<file path="config.mk">
export PLATFORM = ihp-sg13g2
export DESIGN_NAME = xor_unit_pipe
export DESIGN_NICKNAME = d
export VERILOG_FILES = /design/src/rtl/xor_unit_pkg.sv /design/src/rtl/xor_bcast_n.sv /design/src/rtl/xor_unit_pipe.sv
export SDC_FILE = /design/constraint.sdc
export NUM_CORES = 1
export LEC_CHECK = 0
export ABC_CLOCK_PERIOD_IN_PS = 2000
export BUFFER_PORTS_ARGS = -buffer_cell sg13g2_buf_2
export CAP_MARGIN = 20
export CORE_ASPECT_RATIO = 0.8
export CORE_UTILIZATION = 50
export DETAILED_ROUTE_END_ITERATION = 8
export PLACE_DENSITY = 0.78
export RECOVER_POWER = 100
export SYNTH_ARGS = -nofsm -noshare
export SYNTH_HDL_FRONTEND = slang
export SYNTH_HIERARCHICAL = 1
export SYNTH_SLANG_ARGS = --single-unit
export TNS_END_PERCENT = 5
</file>
<file path="constraint.sdc">
create_clock -name clk -period 2 [get_ports clk]
set_clock_uncertainty 0.15 [all_clocks]
set_input_delay 0.1 -clock clk [delete_from_list [all_inputs] [get_ports clk]]
set_output_delay 0.1 -clock clk [all_outputs]
set_load 0.01 [all_outputs]
</file>
<file path="src/rtl/xor_unit_pkg.sv">
// Shared definitions for the XOR unit: operation encodings and default widths.
// Latency: none (package only).
// Backpressure: not applicable.
package xor_unit_pkg;

  // Operation select carried on in_op.
  typedef enum logic [1:0] {
    OP_BCAST = 2'd0,
    OP_VEC   = 2'd1,
    OP_NEG   = 2'd2,
    OP_ACC   = 2'd3
  } op_e;

  localparam int XOR_WIDTH_DEF = 16;
  localparam int XOR_CNT_W_DEF = 8;

endpackage

</file>
<file path="src/rtl/xor_bcast_n.sv">
// Broadcast XOR gate array: every bit of a is XORed with the single bit b.
// Latency: combinational.
// Backpressure: none (pure logic).
// Ports: a (WIDTH operand), b (broadcast bit), y (WIDTH result).
module xor_bcast_n #(
  parameter int WIDTH = 16
) (
  input  logic [WIDTH-1:0] a,
  input  logic             b,
  output logic [WIDTH-1:0] y
);

  assign y = a ^ {WIDTH{b}};

endmodule

</file>
<file path="src/rtl/xor_unit_pipe.sv">
// Pipelined XOR unit: broadcast XOR, vector XOR, conditional negate, XOR-accumulate.
// Latency: 1 cycle from accept to out_valid; one result per cycle when out_ready stays high.
// Backpressure: one-deep output register; in_ready = !out_valid || out_ready.
// Ports: clk/rst_n (sync active-low), in_* operand handshake, acc_clr, out_* result
// handshake with out_zero, acc_q accumulator view, txn_cnt saturating accept count.
// Optional macro XOR_UNIT_PARITY_EN adds out_parity (reduction XOR of the result).
module xor_unit_pipe
  import xor_unit_pkg::*;
#(
  parameter int WIDTH = XOR_WIDTH_DEF,
  parameter int CNT_W = XOR_CNT_W_DEF
) (
  input  logic             clk,
  input  logic             rst_n,
  input  logic             in_valid,
  output logic             in_ready,
  input  logic [1:0]       in_op,
  input  logic [WIDTH-1:0] in_a,
  input  logic             in_b,
  input  logic [WIDTH-1:0] in_bv,
  input  logic             acc_clr,
  output logic             out_valid,
  input  logic             out_ready,
  output logic [WIDTH-1:0] out_data,
  output logic             out_zero,
  output logic [WIDTH-1:0] acc_q,
  output logic [CNT_W-1:0] txn_cnt
`ifdef XOR_UNIT_PARITY_EN
  ,
  output logic             out_parity
`endif
);

  logic             accept;
  logic             acc_accept;
  logic [WIDTH-1:0] bcast_y;
  logic [WIDTH-1:0] inv_a;
  logic [WIDTH-1:0] acc_base;
  logic [WIDTH-1:0] result;

  // Output register frees up in the same cycle it is drained.
  assign in_ready   = !out_valid || out_ready;
  assign accept     = in_valid && in_ready;
  assign acc_accept = accept && (in_op == OP_ACC);

  // Clear takes effect before the XOR so a same-cycle ACC starts from zero.
  assign acc_base = acc_clr ? '0 : acc_q;

  xor_bcast_n #(.WIDTH(WIDTH)) u_bcast (
    .a (in_a),
    .b (in_b),
    .y (bcast_y)
  );

  // Same gate array with b tied high gives ~a for the negate path.
  xor_bcast_n #(.WIDTH(WIDTH)) u_inv (
    .a (in_a),
    .b (1'b1),
    .y (inv_a)
  );

  always_comb begin
    result = bcast_y;
    case (in_op)
      OP_BCAST: result = bcast_y;
      OP_VEC:   result = in_a ^ in_bv;
      // Wraps modulo 2^WIDTH, so the most negative value maps to itself.
      OP_NEG:   result = in_b ? (inv_a + WIDTH'(1)) : in_a;
      OP_ACC:   result = acc_base ^ in_a;
    endcase
  end

  always_ff @(posedge clk) begin
    if (!rst_n) begin
      out_valid <= 1'b0;
      out_data  <= '0;
      out_zero  <= 1'b1;
      acc_q     <= '0;
      txn_cnt   <= '0;
    end else begin
      if (accept) begin
        out_valid <= 1'b1;
        out_data  <= result;
        out_zero  <= (result == '0);
      end else if (out_ready) begin
        out_valid <= 1'b0;
      end

      if (acc_accept) begin
        acc_q <= result;
      end else if (acc_clr) begin
        acc_q <= '0;
      end

      if (accept && (txn_cnt != '1)) begin
        txn_cnt <= txn_cnt + CNT_W'(1);
      end
    end
  end

`ifdef XOR_UNIT_PARITY_EN
  always_ff @(posedge clk) begin
    if (!rst_n) begin
      out_parity <= 1'b0;
    end else if (accept) begin
      out_parity <= ^result;
    end
  end
`endif

endmodule

</file>
==> flow_summary.yaml <==
status:
  status: "complete, no violations"
job:
  maxCapViolCount: 0
routing:
  routedWlPerCell_um: 23.5
  vias: 3205
  wirelength_um: 13200
  first_iter_violations: 204
  drc: 0
  first_pass_iters: 4
  vias_per_cell: 5.68
  ant_nets: 0
floorplan:
  dieArea_um2: 20900
  die_h_um: 133
  tap_cells: 0
  initial_core_util_pct: 52.0
  rows: 25
  io-pin-count: 83
  die_x_um: 157
  core-area_um2: 11500
power:
  p_total_mw: 1.95
  max-vdd-ir-drop_uv: 3540
  cellLeakagePower_nw: 301
  power.density_nw_per_um2: 276
critical_path:
  cp_num_buf_inv: 2
  slowest_stage: "a221oi_1"
  r2r_slack_ps: 410
  critical_path.top_delay_family: "simple AND/OR/NAND/NOR gates"
  cp.arrival_ps: 1640
  timing_worst_setup_path_type: "input port to flop"
  crit_end: "acc_q[15]"
  r2r_start: "acc_q[1]"
  path_cells: "buf_1 -> xor2_1 -> nand4_1 -> buf_1 -> nor4_2 -> nand3_1 -> xor2_1 -> a221oi_1 -> a21oi_1 -> nor2_1"
  end_kind: "flop"
  max_stage_delay_ps: 250
  startpoint_type: "input port"
  required_ps: 1950
  r2r_end: "out_zero"
  critPathMaxFanout: 7
  startpoint: "in_a[1]"
  rr_worst_depth: 7
  crit_cells: 10
placed_design:
  placed_area_um2: 6940
  dp_hpwl_um: 11200
  port-buffer-count: 82
  gp_congestion: 0.506
  dp_cells: 546
  place_ws_ps: 102
cells_and_area:
  multi_input_area_um2: 3440
  syn_to_final_growth_pct: 18.1
  register_area_um2: 2060
  diodes: 0
  fillers: 671
  final_area_um2: 7070
  final_cells: 564
  fin_nets: 600
  drive_above_1_share_pct: 8.16
synth:
  seq_area_frac_synth_pct: 34.4
  synthCells: 406
  yosys.area.top_type_share_pct: 34.4
  ys.flop_type: "dfrbpq_1"
  yosysTopAreaCell: "dfrbpq_1"
  synth.avg_cell_area_um2: 14.8
  synth-seq-cells: 42
  synth.area.top_cells: "dfrbpq_1 34%, xor2_1 11%, xnor2_1 5.6%"
  synth_area_um2: 5990
  yosys_warnings: 5
  synthDistinctLibCells: 32
global_routing:
  grt-ovfl-total: 0
  grt_pass1_wl_um: 20600
  grt_pass1_vias: 3186
  grt_max_degree: 17
  antenna_found_initial: 0
  grt_usage_pct: 8.55
clock_network:
  root_buffer: "buf_4"
  cts_tree: "built"
  clk_pin_slew_ps: 40
  cts_sinks: 42
  cts-buffers-inserted: 9
  cts_buffer_depth: 2
  post_cts.repair.setup_buffers: 0
  worstSkewPairLatency_ps: 220
  htree_levels: 3
timing:
  setup_viol_count_final: 0
  post-route-period-util_pct: 84.7
  final_max_slew_viol_count: 0
  tns_ps: 0
  rsz0062_at_grt: "no"
  drv_fanout: 0
  fin_ws_ps: 306
  tightest_slew_ps: 376
  hold_viol: 0
  fmax_mhz: 590
  layout_min_cycle_time_ps: 1690
  slew_headroom_pct: 85.0
min_path:
  hp-class: "input port to flop"
-- what timing repair did --
| action | 4_1_cts | 5_1_grt |
|---|---|---|
| hold buffers | 3 | 0 |
| hold endpoints to repair | 7 | 0 |
| resized for setup | 0 | 0 |
-- cells in the mapped netlist (6+ instances only) --
| cell type | number |
|---|---|
| nand2_1 | 35 |
| mux2_1 | 6 |
| buf_1 | 16 |
| nor2_1 | 36 |
| nand4_1 | 7 |
| nor2b_1 | 23 |
| dfrbpq_1 | 42 |
| xor2_1 | 47 |
| inv_1 | 11 |
| buf_2 | 6 |
| and2_1 | 27 |
| a22oi_1 | 8 |
| xnor2_1 | 23 |
| nand3_1 | 9 |
| o21ai_1 | 30 |
| a21oi_1 | 28 |
| nand2b_1 | 8 |
| nor3_1 | 7 |
| a221oi_1 | 11 |
-- flip-flops by register name, indices dropped and copies added (netlist names) --
| register | flops |
|---|---|
| acc_q | 16 |
| out_data | 16 |
| out_valid | 1 |
| out_zero | 1 |
| txn_cnt | 8 |
-- cells by family (layout without fill, tap and decap cells) --
kind of cell / Yosys count / after routing / synth area share, %
simple gates: 165 / 165 / 23.9
flops: 42 / 42 / 34.4
other cells: 1 / 43 / 0.121
xor+xnor: 70 / 70 / 17.0
mux: 8 / 8 / 3.09
buf+inv: 40 / 156 / 8.06
compound gates: 80 / 80 / 13.5
-- power breakdown --
group          total, mW  internal [mW]  switching (mW)
logic              0.390          0.166           0.224
clock network      0.366          0.174           0.191
registers           1.20           1.18          0.0145
total               1.95           1.52           0.429
-- how the worst min path moves through the flow --
stage	slack [ps]	start	endpoint	depth (start not counted)
after floorplan	50	in_valid	out_valid	2
after global placement	130	in_valid	out_valid	3
after detailed placement	140	in_valid	out_valid	3
after CTS	8	in_a[0]	acc_q[0]	4
after global routing	40	acc_clr	acc_q[10]	4
final	20	in_a[0]	acc_q[0]	4
-- worst register-to-register path: cells and delay by family (launching register included) --
| family | cells | stage delay [ps] |
|---|---|---|
| and+or+nand+nor | 3 | 500 |
| xor gates and xnor gates | 1 | 130 |
| AOI/OAI and AO/OA | 3 | 500 |
| DFF | 1 | 180 |
-- metrics by stage --
step	hold slack (ps)	utilization, %
after floorplan	53.3	-
after global placement	133	60.3
after detailed placement	138	60.3
after CTS	7.75	62.1
after global routing	42.9	61.4
final	18.0	61.4
-- layout make-up --
| type | count | area share (%) |
|---|---|---|
| flip-flops and latches | 42 | 29.1 |
| inverters | 11 | 0.847 |
| multi-input cells | 323 | 48.7 |
| clock buffers | 9 | 1.85 |
| tie cells | 43 | 4.41 |
| repair buffers | 130 | 14.7 |
| clock inverters | 6 | 0.462 |
-- routing by layer --
metal   GRT usage [%]  up-vias  wire length, µm
Metal4          0.193        0              483
Metal3           13.9       90             6100
Metal1              -     1667                -
Metal5              0        -                0
Metal2           20.8     1448             6660
-- layout by cell type, fill, tap and decap left out, types with 7 or more instances in the layout --
cell / n
buf_1: 91
nor2b_1: 23
nor2_1: 36
nand3_1: 9
o21ai_1: 30
nor3_1: 7
xnor2_1: 23
a21oi_1: 28
nand2_1: 35
dfrbpq_1: 42
a221oi_1: 11
inv_1: 17
tiehi: 43
nand2b_1: 8
nand4_1: 7
and2_1: 27
xor2_1: 47
buf_4: 9
buf_2: 36
a22oi_1: 8
(Power assumes the default switching activity.)
